`config.mk`:
```
export PLATFORM = ihp-sg13g2
export DESIGN_NAME = branch_redirect_unit
export DESIGN_NICKNAME = d
export VERILOG_FILES = /design/src/rtl/branch_redirect_unit.sv
export SDC_FILE = /design/constraint.sdc
export NUM_CORES = 1
export LEC_CHECK = 0
export BUFFER_PORTS_ARGS = -buffer_cell sg13g2_buf_4
export CAP_MARGIN = 20
export CORE_ASPECT_RATIO = 0.9
export CORE_MARGIN = 20
export CORE_UTILIZATION = 60
export DETAILED_ROUTE_END_ITERATION = 12
export GPL_ROUTABILITY_DRIVEN = 0
export PLACE_DENSITY_LB_ADDON = 0.1
export SYNTH_ARGS = -nofsm -noshare
export SYNTH_HDL_FRONTEND = slang
export SYNTH_SLANG_ARGS = --single-unit
```
`constraint.sdc`:
```
create_clock -name clk -period 7.2 [get_ports clk]
set_input_delay 1.44 -clock clk [delete_from_list [all_inputs] [get_ports clk]]
set_output_delay 1.44 -clock clk [all_outputs]
set_load 0.005 [all_outputs]
```
`src/rtl/branch_redirect_unit.sv`:
```
// Fetch PC owner: resolves taken branches, JAL and JALR from EX into a fetch redirect,
// flushes IF/ID for FLUSH_CYCLES cycles and traps misaligned targets to TRAP_VEC.
module branch_redirect_unit #(
  parameter int                   VAR_WIDTH    = 32,
  parameter logic [VAR_WIDTH-1:0] RESET_PC     = '0,
  parameter logic [VAR_WIDTH-1:0] TRAP_VEC     = VAR_WIDTH'(32'h0000_0100),
  parameter int                   FLUSH_CYCLES = 2
) (
  input  logic                 clk,
  input  logic                 rst_n,
  input  logic                 ex_valid,
  input  logic                 ex_is_branch,
  input  logic                 ex_is_jal,
  input  logic                 ex_is_jalr,
  input  logic                 cmp_out,
  input  logic [VAR_WIDTH-1:0] ex_pc,
  input  logic [VAR_WIDTH-1:0] ex_imm,
  input  logic [VAR_WIDTH-1:0] ex_rs1,
  input  logic                 stall_i,
  input  logic                 fetch_ready,
  output logic [VAR_WIDTH-1:0] fetch_pc,
  output logic                 fetch_valid,
  output logic                 flush_o,
  output logic [VAR_WIDTH-1:0] link_addr,
  output logic                 trap_o
);

  typedef enum logic [1:0] {BOOT, RUN, FLUSH} state_t;

  localparam logic [2:0] CNT_INIT = 3'(FLUSH_CYCLES - 1);

  state_t               state;
  logic [2:0]           cnt;
  logic                 redirect;
  logic [VAR_WIDTH-1:0] target;
  logic                 misaligned;

  // JALR takes its base from rs1 and clears bit 0; branch/JAL are PC-relative.
  function automatic logic [VAR_WIDTH-1:0] calc_target(
    input logic                 is_jalr,
    input logic [VAR_WIDTH-1:0] pc,
    input logic [VAR_WIDTH-1:0] imm,
    input logic [VAR_WIDTH-1:0] rs1
  );
    logic [VAR_WIDTH-1:0] sum;
    sum = is_jalr ? (rs1 + imm) : (pc + imm);
    if (is_jalr) sum[0] = 1'b0;
    return sum;
  endfunction

  assign redirect   = ex_valid & (ex_is_jal | ex_is_jalr | (ex_is_branch & cmp_out));
  assign target     = calc_target(ex_is_jalr, ex_pc, ex_imm, ex_rs1);
  assign misaligned = (target[1:0] != 2'b00);
  assign link_addr  = ex_pc + VAR_WIDTH'(4);

  always_ff @(posedge clk) begin
    if (!rst_n) begin
      state       <= BOOT;
      fetch_pc    <= RESET_PC;
      fetch_valid <= 1'b0;
      flush_o     <= 1'b0;
      trap_o      <= 1'b0;
      cnt         <= 3'd0;
    end else begin
      case (state)
        BOOT: begin
          state       <= RUN;
          fetch_valid <= 1'b1;
          trap_o      <= 1'b0;
        end
        RUN: begin
          if (redirect) begin
            // Redirect wins over stall and fetch_ready.
            fetch_pc    <= misaligned ? TRAP_VEC : target;
            trap_o      <= misaligned;
            flush_o     <= 1'b1;
            fetch_valid <= 1'b0;
            cnt         <= CNT_INIT;
            state       <= (FLUSH_CYCLES == 1) ? RUN : FLUSH;
          end else begin
            trap_o      <= 1'b0;
            flush_o     <= 1'b0;
            fetch_valid <= 1'b1;
            if (fetch_valid && fetch_ready && !stall_i)
              fetch_pc <= fetch_pc + VAR_WIDTH'(4);
          end
        end
        FLUSH: begin
          trap_o <= 1'b0;
          if (cnt == 3'd0) begin
            state       <= RUN;
            flush_o     <= 1'b0;
            fetch_valid <= 1'b1;
          end else begin
            cnt <= cnt - 3'd1;
          end
        end
        default: state <= BOOT;
      endcase
    end
  end

endmodule
```
`ihp-sg13g2_excerpts/config.mk`:
```
# Excerpt of ihp-sg13g2/config.mk
# The design's config.mk overrides what is set with ?=.
export DONT_USE_CELLS += \
sg13g2_lgcp_1 \
sg13g2_sighold \
sg13g2_slgcp_1 \
sg13g2_dfrbp_2
export IO_PLACER_V ?= Metal2
export IO_PLACER_H ?= Metal3
export CORE_MARGIN ?= 17.5
export PLACE_DENSITY ?= 0.65
export MIN_ROUTING_LAYER    ?= Metal2
export MAX_ROUTING_LAYER    ?= Metal5
```
`ihp-sg13g2_excerpts/tech.lef`:
```
# Excerpt of ihp-sg13g2/lef/sg13g2_tech.lef
LAYER Metal2
  TYPE ROUTING ;
  DIRECTION VERTICAL ;
  PITCH 0.48 ;
  WIDTH 0.20 ;
END Metal2
LAYER Metal3
  TYPE ROUTING ;
  DIRECTION HORIZONTAL ;
  PITCH 0.42 ;
  WIDTH 0.20 ;
END Metal3
LAYER Metal4
  TYPE ROUTING ;
  DIRECTION VERTICAL ;
  PITCH 0.48 ;
  WIDTH 0.20 ;
END Metal4
LAYER Metal5
  TYPE ROUTING ;
  DIRECTION HORIZONTAL ;
  PITCH 0.42 ;
  WIDTH 0.20 ;
END Metal5
# Excerpt of ihp-sg13g2/lef/sg13g2_stdcell.lef
SITE CoreSite
  CLASS CORE ;
  SIZE 0.48 BY 3.78 ;
END CoreSite
```
`ihp-sg13g2_excerpts/setRC.tcl`:
```
# Excerpt of ihp-sg13g2/setRC.tcl
# kohm/um and pF/um, for estimates until the routed wires are extracted.
set_layer_rc -layer Metal2 -resistance 2.53519E-03 -capacitance 1.69121E-04
set_layer_rc -layer Metal3 -resistance 1.54329E-03 -capacitance 1.82832E-04
set_layer_rc -layer Metal4 -resistance 6.31424E-04 -capacitance 1.66454E-04
set_layer_rc -layer Metal5 -resistance 6.84051E-04 -capacitance 8.57431E-05
set_wire_rc -signal -resistance 2.07259E-03 -capacitance 1.73072E-04
set_wire_rc -clock -resistance 2.48603E-03 -capacitance 1.44812E-04
```
`ihp-sg13g2_excerpts/cells.lib`:
```
/* Excerpt of the cell library that the flow read, with its values unchanged. It holds, for a
   selection of cell families, the type with the most total area after synthesis of the first run.
   Some cells of the worst setup path after synthesis of the first run are included. Delay tables
   are given for some arcs of that path. Further tables are examples, with their first few index
   points only. Everything else is left out. */
/* ihp-sg13g2/lib/sg13g2_stdcell_typ_1p20V_25C.lib */
library (sg13g2_stdcell_typ_1p20V_25C) {
  delay_model : table_lookup;
  capacitive_load_unit (1,pf);
  leakage_power_unit : "1pW";
  time_unit : "1ns";
  voltage_unit : "1V";
  nom_temperature : 25;
  nom_voltage : 1.2;
  operating_conditions (sg13g2_stdcell_typ_1p20V_25C) {
    process : 1;
    temperature : 25;
    voltage : 1.2;
  }
  lu_table_template (TIMING_DELAY_7x7ds1) {
    variable_1 : input_net_transition;
    variable_2 : total_output_net_capacitance;
  }
  power_lut_template (passive_POWER_7x1ds1) {
    variable_1 : input_transition_time;
  }
  cell (sg13g2_buf_4) {
    area : 14.5152;
    pin (X) {
      direction : "output";
      function : "A";
      max_capacitance : 1.2;
      timing () {
        related_pin : "A";
        timing_sense : positive_unate;
        timing_type : combinational;
        cell_rise (TIMING_DELAY_7x7ds1) {
          index_1 ("0.0186, 0.0966, 0.174, 0.3294, 0.6408, 1.263, 2.5074");
          index_2 ("0.001, 0.0936, 0.156, 0.2592, 0.432, 0.72, 1.2");
          values ( \
            "0.0708627, 0.146472, 0.190494, 0.262318, 0.382614, 0.582578, 0.915767", \
            "0.112562, 0.189354, 0.233147, 0.305124, 0.425221, 0.625319, 0.958699", \
            "0.142069, 0.221334, 0.264958, 0.336668, 0.456993, 0.657009, 0.989728", \
            "0.186016, 0.270647, 0.313167, 0.384914, 0.504516, 0.704125, 1.03711", \
            "0.250398, 0.343617, 0.387176, 0.458528, 0.576566, 0.774763, 1.10751", \
            "0.343592, 0.452729, 0.497676, 0.567669, 0.685707, 0.882699, 1.21466", \
            "0.476174, 0.609273, 0.659483, 0.731131, 0.84833, 1.04444, 1.3752" \
          );
        }
      }
    }
    pin (A) {
      direction : "input";
      capacitance : 0.00370215;
    }
  }
  cell (sg13g2_dfrbpq_1) {
    area : 48.9888;
    cell_leakage_power : 510.516;
    pin (Q) {
      direction : "output";
      function : "IQ";
      max_capacitance : 0.3;
    }
    pin (CLK) {
      direction : "input";
      capacitance : 0.00276968;
      internal_power () {
        rise_power (passive_POWER_7x1ds1) {
          index_1 ("0.0186, 0.0966");
          values ( \
            "0.0110468, 0.0106605" \
          );
        }
      }
    }
    pin (D) {
      direction : "input";
      capacitance : 0.00141962;
    }
    pin (RESET_B) {
      direction : "input";
      capacitance : 0.00508666;
    }
    ff (IQ,IQN) {
      clear : "RESET_B'";
      clocked_on : "CLK";
      next_state : "D";
    }
  }
  cell (sg13g2_mux2_1) {
    area : 18.144;
    cell_leakage_power : 246.339;
    pin (X) {
      direction : "output";
      function : "(!S*A0)+(S*A1)";
      max_capacitance : 0.3;
    }
    pin (A0) {
      direction : "input";
      capacitance : 0.00278055;
    }
    pin (A1) {
      direction : "input";
      capacitance : 0.00288461;
    }
    pin (S) {
      direction : "input";
      capacitance : 0.00505031;
    }
  }
  cell (sg13g2_nand4_1) {
    area : 10.8864;
    pin (Y) {
      direction : "output";
      function : "!(A*B*C*D)";
      max_capacitance : 0.3;
      timing () {
        related_pin : "B";
        timing_sense : negative_unate;
        timing_type : combinational;
        cell_fall (TIMING_DELAY_7x7ds1) {
          index_1 ("0.0186, 0.0966, 0.174, 0.3294, 0.6408, 1.263, 2.5074");
          index_2 ("0.001, 0.0234, 0.039, 0.0648, 0.108, 0.18, 0.3");
          values ( \
            "0.0712232, 0.249198, 0.371532, 0.573904, 0.912287, 1.4768, 2.41725", \
            "0.0971045, 0.281225, 0.404159, 0.607289, 0.945852, 1.51009, 2.45048", \
            "0.115536, 0.311595, 0.435433, 0.638403, 0.97753, 1.54208, 2.48256", \
            "0.142168, 0.366828, 0.495835, 0.701153, 1.0408, 1.60588, 2.54714", \
            "0.179651, 0.458491, 0.602686, 0.821321, 1.16821, 1.73442, 2.67545", \
            "0.235331, 0.597597, 0.774187, 1.02576, 1.4034, 1.98936, 2.93715", \
            "0.322433, 0.80121, 1.02814, 1.34115, 1.78887, 2.44142, 3.4374" \
          );
        }
      }
    }
    pin (A) {
      direction : "input";
      capacitance : 0.00287103;
    }
    pin (B) {
      direction : "input";
      capacitance : 0.00301034;
    }
    pin (C) {
      direction : "input";
      capacitance : 0.00302907;
    }
    pin (D) {
      direction : "input";
      capacitance : 0.00299934;
    }
  }
  cell (sg13g2_nor2_2) {
    area : 10.8864;
    pin (Y) {
      direction : "output";
      function : "!(A+B)";
      max_capacitance : 0.3;
      timing () {
        related_pin : "B";
        timing_sense : negative_unate;
        timing_type : combinational;
        cell_rise (TIMING_DELAY_7x7ds1) {
          index_1 ("0.0186, 0.0966, 0.174, 0.3294, 0.6408, 1.263, 2.5074");
          index_2 ("0.001, 0.0234, 0.039, 0.0648, 0.108, 0.18, 0.3");
          values ( \
            "0.0310609, 0.0993172, 0.144975, 0.219761, 0.344584, 0.552478, 0.899323", \
            "0.0515849, 0.133242, 0.179925, 0.255235, 0.380412, 0.588677, 0.935714", \
            "0.062146, 0.161613, 0.212425, 0.289809, 0.415365, 0.623506, 0.970105", \
            "0.0767924, 0.204997, 0.266687, 0.354271, 0.486423, 0.696637, 1.04305", \
            "0.0960221, 0.26652, 0.346924, 0.456857, 0.612191, 0.839146, 1.19266", \
            "0.121341, 0.34647, 0.454533, 0.599503, 0.797765, 1.07213, 1.46405", \
            "0.153764, 0.45101, 0.594452, 0.790402, 1.05603, 1.41106, 1.90204" \
          );
        }
      }
    }
    pin (A) {
      direction : "input";
      capacitance : 0.00580332;
    }
    pin (B) {
      direction : "input";
      capacitance : 0.00560432;
    }
  }
  cell (sg13g2_o21ai_1) {
    area : 9.072;
    cell_leakage_power : 126.64;
    pin (Y) {
      direction : "output";
      function : "!((A1+A2)*B1)";
      max_capacitance : 0.3;
    }
    pin (A1) {
      direction : "input";
      capacitance : 0.00337155;
    }
    pin (A2) {
      direction : "input";
      capacitance : 0.0033406;
    }
    pin (B1) {
      direction : "input";
      capacitance : 0.00320963;
    }
  }
  cell (sg13g2_xnor2_1) {
    area : 14.5152;
    cell_leakage_power : 194.767;
    pin (Y) {
      direction : "output";
      function : "!(A^B)";
      max_capacitance : 0.3;
    }
    pin (A) {
      direction : "input";
      capacitance : 0.00562179;
    }
    pin (B) {
      direction : "input";
      capacitance : 0.00508831;
    }
  }
}
```
## Use of the excerpt's cells after synthesis of the first run

Cells by type:

| cell | number | area (µm²) |
|---|---|---|
| dfrbpq_1 | 38 | 1861.6 |
| o21ai_1 | 81 | 734.8 |
| xnor2_1 | 47 | 682.2 |
| mux2_1 | 31 | 562.5 |
| nand4_1 | 23 | 250.4 |
| buf_4 | 2 | 29.0 |
| nor2_2 | 1 | 10.9 |
| types not in the excerpt (33) | 541 | 5077.7 |
| all cells | 764 | 9209.1 |

## Worst setup path after synthesis of the first run, arc by arc

Ideal clock, no wire load.

| launch | value |
|---|---|
| path type | input-to-output |
| input arrival | 1.4400 ns |

Arc by arc:

| cell | pins | transitions | slew at the input (ns) | fanout | load (pF) | arc delay (ns) | arrival at the output (ns) |
|---|---|---|---|---|---|---|---|
| buf_8 | A to X | rise to rise | 0.0000 | 6 | 0.0202 | 0.0543 | 1.4943 |
| nand4_1 | B to Y | rise to fall | 0.0227 | 3 | 0.0137 | 0.1734 | 1.6677 |
| nor3_2 | B to Y | fall to rise | 0.1828 | 3 | 0.0109 | 0.1530 | 1.8207 |
| and3_2 | C to X | rise to rise | 0.1200 | 3 | 0.0104 | 0.1802 | 2.0009 |
| and4_1 | D to X | rise to rise | 0.0487 | 1 | 0.0039 | 0.1610 | 2.1620 |
| buf_4 | A to X | rise to rise | 0.0421 | 4 | 0.0140 | 0.0940 | 2.2560 |
| and4_2 | D to X | rise to rise | 0.0324 | 3 | 0.0109 | 0.1944 | 2.4504 |
| and3_2 | C to X | rise to rise | 0.0573 | 3 | 0.0104 | 0.1581 | 2.6086 |
| and3_2 | B to X | rise to rise | 0.0480 | 2 | 0.0078 | 0.1466 | 2.7552 |
| and2_2 | B to X | rise to rise | 0.0432 | 1 | 0.0087 | 0.1101 | 2.8654 |
| buf_8 | A to X | rise to rise | 0.0371 | 5 | 0.0177 | 0.0714 | 2.9367 |
| nand4_1 | C to Y | rise to fall | 0.0232 | 2 | 0.0105 | 0.1565 | 3.0932 |
| nor2_2 | B to Y | fall to rise | 0.1505 | 1 | 0.0052 | 0.0766 | 3.1699 |
| xor2_1 | B to X | rise to rise | 0.0623 | 1 | 0.0050 | 0.1156 | 3.2854 |

| end of the path | value |
|---|---|
| arrival time | 3.2854 ns |
| data required time | 5.7600 ns |
| path slack | 2.4746 ns |

==> results.sh, run 1 <==
export IMPL_utilization_of_the_core_after_routing_pct=79.3
export IMPL_timing_worst_slew_pin_value_ns=0.457
export IMPL_crit_start="ex_pc[2]"
export IMPL_initial_util_pct=62.4
export IMPL_share_seq_of_total_power_pct=48.3
export IMPL_mappedNetlistArea_sq_um=9210
export IMPL_cp_slowest_cell="sg13g2_nand4_1"
export IMPL_finalClockSkew_ns=0.00821
export IMPL_critPathBufInv=2
export IMPL_drt_initial_drc_count=392
export IMPL_dp_worst_setup_slack_ns=2.15
export IMPL_worst_skew_pair_late_latency_ns=0.23
export IMPL_tritoncts="built"
export IMPL_regToRegEndpoint="fetch_pc[31]$_SDFFE_PN0P_"
export IMPL_most_common_layout_cells="sg13g2_buf_4, sg13g2_o21ai_1, sg13g2_nor2_1"
export IMPL_slew_limit_headroom_pct=81.8
export IMPL_switching_share_pct=28.0
export IMPL_cp_end_kind="output pin"
export IMPL_route_antenna_remaining_nets=0
export IMPL_vias_in_the_first_global_route=5922
export IMPL_cts_root_buffer_cell="sg13g2_buf_4"
export IMPL_setup_slack_ns=2.16
export IMPL_post_dp_hpwl_microns=20300
export IMPL_core_area_sq_um=14800
export IMPL_most_common_library_cell_in_the_layout_ignoring_fill_and_taps="sg13g2_buf_4"
export IMPL_min_delay_path_depth=2
export IMPL_dpl_instance_area_sq_um=11600
export IMPL_post_cts_resized_instances=0
export IMPL_h_tree_levels=3
export IMPL_synth_yosys_warnings=1
export IMPL_worstPathCellList="buf_4, nand4_1, nor3_2, and3_2, and4_1, and4_2, and3_2, and3_2, and2_2, nand4_1, nor2_2, xor2_1, buf_4"
export IMPL_die_w_microns=171
export IMPL_avgRoutedWirePerCell_microns=25.3
export IMPL_tritoncts_num_sinks=38
export IMPL_criticalPathCategory="input pin to output pin"
export IMPL_cts_reportedPaths_clkPinSlew_ns=0.04
export IMPL_grt_ovfl_total=0
export IMPL_power_ir_vdd_worst_v=0.00132
export IMPL_timing_final_hold_violations=0
export IMPL_max_fanout_violation_count=0
export IMPL_r2r_start="fetch_pc[18]$_SDFFE_PN0P_"
export IMPL_routed_wirelength_microns=23900
export IMPL_fin_tns_setup_ns=0
export IMPL_cts_inserted_buffers=9
export IMPL_run_status="completed"
export IMPL_post_route_cells_drive_above_1_share_pct=20.2
export IMPL_switchingPower_mw=0.174
export IMPL_final_min_period_over_clock_period_pct=70.1
export IMPL_die_height_microns=158
export IMPL_yosys_area_top_type_share_pct=20.2
export IMPL_drv_cap=0
export IMPL_power_report_internal_total_mw=0.447
export IMPL_powerDensity_nw_per_um2=53.1
export IMPL_grt_total_usage_pct=12.2
export IMPL_ioPinCount=172
export IMPL_post_synth_main_area_contributors="sg13g2_dfrbpq_1, sg13g2_o21ai_1, sg13g2_xnor2_1, sg13g2_mux2_1, sg13g2_nor2_1"
export IMPL_viasPerCell=6.36
export IMPL_hold_class="flop to flop"
export IMPL_antenna_cells=0
export IMPL_clock_path_buffers=2
export IMPL_maxSlewViolCount=0
export IMPL_critical_path_source_type="input pin"
export IMPL_ys_seq_area_share_pct=20.2
export IMPL_rsz0062_at_grt="no"
export IMPL_drcViolationCount=0
export IMPL_layout_nets=1051
export IMPL_grt_max_degree=9
export IMPL_worstHoldEndpoint="cnt[2]$_SDFFE_PN0P_"
export IMPL_synth_distinct_cells=40
export IMPL_synthDominantAreaCellType="sg13g2_dfrbpq_1"
export IMPL_critPathRequiredTime_ns=5.76
export IMPL_worstPathArrival_ns=3.60
export IMPL_worstHoldStart="cnt[2]$_SDFFE_PN0P_"
export IMPL_static_leakage_power_nw=275
export IMPL_clkPwrFrac_pct=15.7
export IMPL_io_buffer_count=169
export IMPL_well_tap_count=0
export IMPL_drt_first_pass_iters=4
export IMPL_report_final_setup_viol=0
export IMPL_cts_setup_buffers=0
export IMPL_antenna_found_initial=0
export IMPL_reg2reg_setup_slack_ns=4.95
export IMPL_cells_after_synth=764
export IMPL_die_area_sq_um=26900
export IMPL_critical_path_max_fanout=5
export IMPL_design_area_sq_um=11700
export IMPL_worst_path_most_repeated_cell="sg13g2_and3_2"
export IMPL_portion_of_total_power_attributed_to_combinational_logic_pct=36.0
export IMPL_period_needed_ns=5.04
export IMPL_postSynthAreaPerCell_sq_um=12.1
export IMPL_ctsHoldBuffers=0
export IMPL_rows=30
export IMPL_yosys_register_bits=38
export IMPL_cp_peak_stage_delay_ns=0.26
export IMPL_vias=6015
export IMPL_wire_length_of_the_first_global_routing_pass_microns=38000
export IMPL_synthToLayoutAreaGrowth_pct=27.0
export IMPL_fmax_ghz=0.198
export IMPL_reg2reg_depth=11
export IMPL_critPathTopFamily="simple AND/OR/NAND/NOR gates"
## how the worst max path moves through the flow
| stage | end | slack, ns | cells after the start |
|---|---|---|---|
| 2_1_floorplan | link_addr[31] | 2.47 | 14 |
| 3_3_place_gp | link_addr[31] | 2.22 | 13 |
| 3_5_place_dp | link_addr[31] | 2.15 | 13 |
| 4_1_cts | link_addr[31] | 2.14 | 13 |
| 5_1_grt | link_addr[31] | 1.94 | 13 |
| 6_report | link_addr[31] | 2.16 | 13 |
## power groups by stage
stage	registers, mW	clock network (mW)	logic [mW]
after global routing	0.300	0.109	0.245
final	0.300	0.0975	0.224
after detailed placement	0.303	0	0.220
after CTS	0.300	0.0995	0.221
after global placement	0.303	0	0.211
after floorplan	0.301	0	0.137
## sequential cells by signal, indices dropped and copies added, names as in the netlist
name         flops
trap_o           1
fetch_valid      1
state            2
fetch_pc        30
cnt              3
flush_o          1
## worst min-delay path: stages (launching register included)
cell             delay (ns)
sg13g2_dfrbpq_1        0.19
sg13g2_nand2_1         0.04
sg13g2_nor3_1          0.04
## cell type report
class | count | area, sq um
timing repair buffer | 201 | 2690
clock buffer | 9 | 131
fill | 650 | 3060
tie | 40 | 290
clock inverter | 2 | 10.9
inverter | 28 | 152
multi-input combinational | 628 | 6560
sequential | 38 | 1860
## metal layers
layer	wire, microns	track usage (%)	share of wire, %	up-vias
Metal1	-	-	-	3021
Metal2	12100	31.9	51	2742
Metal3	10500	18.4	44	248
Metal4	1280	0.296	5.4	4
Metal5	16	0	0.067	-
## cell usage after synthesis (all sizes together)
cell type / count
tielo: 1
nor2b: 13
or3: 2
a21o: 16
and2: 30
inv: 28
o21ai: 81
and3: 11
buf: 68
nor3: 34
nor4: 12
mux2: 32
xnor2: 47
a22oi: 21
nand4: 23
tiehi: 1
dfrbpq: 38
a21oi: 53
nand3b: 8
a221oi: 17
nor2: 74
and4: 11
nand2b: 11
xor2: 24
or2: 14
nand3: 21
nand2: 71
or4: 2
## through the flow
stage          hold slack (ns)  cells  total power, mW
2_1_floorplan            0.268    802            0.437
3_3_place_gp             0.283    935            0.513
3_5_place_dp             0.297    935            0.523
4_1_cts                  0.308    946            0.620
5_1_grt                  0.329    946            0.654
6_report                 0.307    946            0.621
## cell families (layout without fill, tap and decap cells)
family | count (synthesis) | count (layout) | synth area share, %
simple gates | 337 | 337 | 33.1
compound gates | 188 | 188 | 20.6
buf+inv | 96 | 240 | 8.37
xor+xnor | 71 | 71 | 11.2
flops | 38 | 38 | 20.2
mux | 32 | 32 | 6.32
other cells | 2 | 40 | 0.158
Note: power is estimated with default switching activity, not from simulation.
==> run 2, diff against run 1 <==
- ABC_AREA: not set -> 1
- CORE_UTILIZATION: 60 -> 48
- clock period: 7.2 -> 4.5 ns (I/O delays scaled with it)
==> run 2 against run 1 <==
Core utilization fell by 11 points; wire length decreased by 21%; die area up 3.5%; worst hold slack worse by 0.021 ns; non-clock buffer count up 13.
==> results.sh, run 2 <==
export IMPL_worstHoldStart="cnt[2]$_SDFFE_PN0P_"
export IMPL_dp_worst_setup_slack_ns=-0.333
export IMPL_viasPerCell=5.21
export IMPL_power_total_mw=0.973
export IMPL_worstPathArrival_ns=3.27
export IMPL_utilization_of_the_core_after_routing_pct=68.4
export IMPL_min_delay_path_depth=1
export IMPL_most_common_library_cell_in_the_layout_ignoring_fill_and_taps="sg13g2_buf_4"
export IMPL_grt_max_degree=9
export IMPL_worstHoldEndpoint="cnt[2]$_SDFFE_PN0P_"
export IMPL_maxSlewViolCount=0
export IMPL_post_synth_main_area_contributors="sg13g2_dfrbpq_1, sg13g2_nand2_1, sg13g2_xnor2_1, sg13g2_a21oi_1, sg13g2_inv_1"
export IMPL_reg2reg_setup_slack_ns=1.07
export IMPL_synth_main_ff_cell="sg13g2_dfrbpq_1"
export IMPL_synthToLayoutAreaGrowth_pct=38.6
export IMPL_period_needed_ns=4.17
export IMPL_regToRegEndpoint="fetch_pc[31]$_SDFFE_PN0P_"
export IMPL_r2r_start="fetch_pc[3]$_SDFFE_PN0P_"
export IMPL_drv_cap=0
export IMPL_gr_max_usage_layer="Metal2"
export IMPL_static_leakage_power_nw=374
export IMPL_report_final_setup_viol=0
export IMPL_grt_metal4_usage_pct=0
export IMPL_cells_after_synth=684
export IMPL_post_dp_hpwl_microns=16300
export IMPL_postSynthAreaPerCell_sq_um=11.3
export IMPL_fmax_ghz=0.240
export IMPL_hold_class="flop to flop"
export IMPL_mappedNetlistArea_sq_um=7710
export IMPL_worst_skew_pair_late_latency_ns=0.23
export IMPL_worstPathCellList="buf_4, nand2_1, nor3_2, nand2_1, nor3_2, nand2_2, nor2_2, nand2_2, nor3_2, nand2_2, nor2_2, nand3_1, nor4_2, nand4_1, buf_2, nor4_2, nand4_1, nor2_1, xnor2_1, buf_4"
export IMPL_die_area_sq_um=27800
export IMPL_reg2reg_depth=32
export IMPL_netlist_top_cells_count="sg13g2_nand2_1, sg13g2_inv_1, sg13g2_nor2_1"
export IMPL_post_synth_top_count_cell="sg13g2_nand2_1"
export IMPL_final_min_period_over_clock_period_pct=92.6
export IMPL_timing_final_hold_violations=0
export IMPL_die_w_microns=174
export IMPL_cts_root_buffer_cell="sg13g2_buf_4"
export IMPL_finalNonFillerCells=920
export IMPL_rsz0062_at_grt="no"
export IMPL_yosys_area_top_type_share_pct=24.1
export IMPL_antenna_cells=0
export IMPL_ys_seq_area_share_pct=24.1
export IMPL_vias=4796
export IMPL_global_route_usage_metal3_pct=13.2
export IMPL_synthDominantAreaCellType="sg13g2_dfrbpq_1"
export IMPL_clock_path_buffers=2
export IMPL_critical_path_max_fanout=4
export IMPL_reg_top3="fetch_pc (30), cnt (3), state (2)"
export IMPL_die_height_microns=160
export IMPL_slew_limit_headroom_pct=89.5
export IMPL_critical_path_source_type="input pin"
export IMPL_cp_end_kind="output pin"
export IMPL_tritoncts="built"
export IMPL_route_antenna_remaining_nets=0
export IMPL_dpl_instance_area_sq_um=10300
export IMPL_drt_initial_drc_count=179
export IMPL_critPathRequiredTime_ns=3.60
export IMPL_most_common_layout_cells="sg13g2_buf_4, sg13g2_nand2_1, sg13g2_inv_1"
export IMPL_layout_nets=1025
export IMPL_well_tap_count=0
export IMPL_core_area_sq_um=15600
export IMPL_synth_yosys_warnings=1
export IMPL_tritoncts_num_sinks=38
export IMPL_design_area_sq_um=10700
export IMPL_fin_worst_hold_slack_ns=0.286
export IMPL_criticalPathCategory="input pin to output pin"
export IMPL_vias_in_the_first_global_route=4783
export IMPL_timing_worst_slew_pin_value_ns=0.262
export IMPL_avgRoutedWirePerCell_microns=20.5
export IMPL_cts_reportedPaths_clkPinSlew_ns=0.04
export IMPL_regMostFlops="fetch_pc"
export IMPL_critPathBufInv=3
export IMPL_run_status="completed"
export IMPL_rows=31
export IMPL_grt_total_usage_pct=9.09
export IMPL_finalClockSkew_ns=0.00388
export IMPL_powerDensity_nw_per_um2=91.0
export IMPL_wire_length_of_the_first_global_routing_pass_microns=29900
export IMPL_synth_distinct_cells=35
export IMPL_drt_first_pass_iters=4
export IMPL_power_ir_vdd_worst_v=0.00114
export IMPL_largest_register_ff_count=30
export IMPL_cp_slowest_cell="sg13g2_nor3_2"
export IMPL_setup_slack_ns=0.332
export IMPL_h_tree_levels=3
export IMPL_grtUsagemetal2_pct=24.6
export IMPL_drcViolationCount=0
export IMPL_post_route_cells_drive_above_1_share_pct=26.7
export IMPL_io_buffer_count=169
export IMPL_fin_tns_setup_ns=0
export IMPL_max_fanout_violation_count=0
export IMPL_cts_inserted_buffers=9
export IMPL_dpl_cell_count=894
export IMPL_cp_peak_stage_delay_ns=0.17
export IMPL_critPathTopFamily="simple AND/OR/NAND/NOR gates"
export IMPL_grt_ovfl_total=0
export IMPL_antenna_found_initial=0
export IMPL_ioPinCount=172
export IMPL_initial_util_pct=49.3
export IMPL_yosys_register_bits=38
export IMPL_routed_wirelength_microns=18900
-- run 2: layout make-up --
cell class | count | area, sq um
clock buffer | 9 | 131
fill | 857 | 4940
multi-input combinational | 523 | 5070
tie | 40 | 290
clock inverter | 2 | 10.9
sequential | 38 | 1860
timing repair buffer | 214 | 2790
inverter | 94 | 530
-- run 2: layer usage --
layer / routed length [microns] / up-vias / share of wire [%]
Metal5: 0 / - / 0
Metal4: 379 / 0 / 2.0
Metal3: 7580 / 84 / 40
Metal2: 10900 / 2034 / 58
Metal1: - / 2678 / -
-- run 2: worst max-delay path by stage --
stage	cells after the start	slack [ns]	start	endpoint
after floorplan	16	0.55	ex_pc[3]	link_addr[29]
after global routing	18	0.0007	ex_pc[2]	link_addr[29]
after CTS	20	0.006	ex_pc[2]	link_addr[31]
final	20	0.33	ex_pc[2]	link_addr[31]
after global placement	19	-0.16	ex_pc[2]	link_addr[31]
after detailed placement	19	-0.33	ex_pc[2]	link_addr[31]
-- run 2: power breakdown --
group          internal (mW)  switching, mW
Clock                 0.0746         0.0775
Sequential             0.489         0.0145
Combinational          0.161          0.156
Total                  0.725          0.248
-- run 2: cell families (layout without fill, tap and decap cells) --
kind of cell / count (synthesis) / count (layout) / synth area share (%)
muxes: 2 / 2 / 0.470
DFF: 38 / 38 / 24.1
buffers and inverters: 121 / 319 / 10.9
other: 2 / 40 / 0.188
and+or+nand+nor: 328 / 328 / 36.4
AOI/OAI and AO/OA: 143 / 143 / 18.5
xor gates and xnor gates: 50 / 50 / 9.41
-- run 2: timing repair --
action,in CTS,in global routing
hold buffers,0,0
setup endpoints to repair,5,8
gates resized for setup,5,9
setup buffers,4,11
pin swaps,3,9
-- run 2: worst register-to-register path, delay by kind of cell (launching register included) --
kind,cells,stage delay (ns)
DFF,1,0.24
AOI/OAI and AO/OA,2,0.18
xor gates and xnor gates,1,0.11
buffers and inverters,1,0.05
and+or+nand+nor,28,2.73
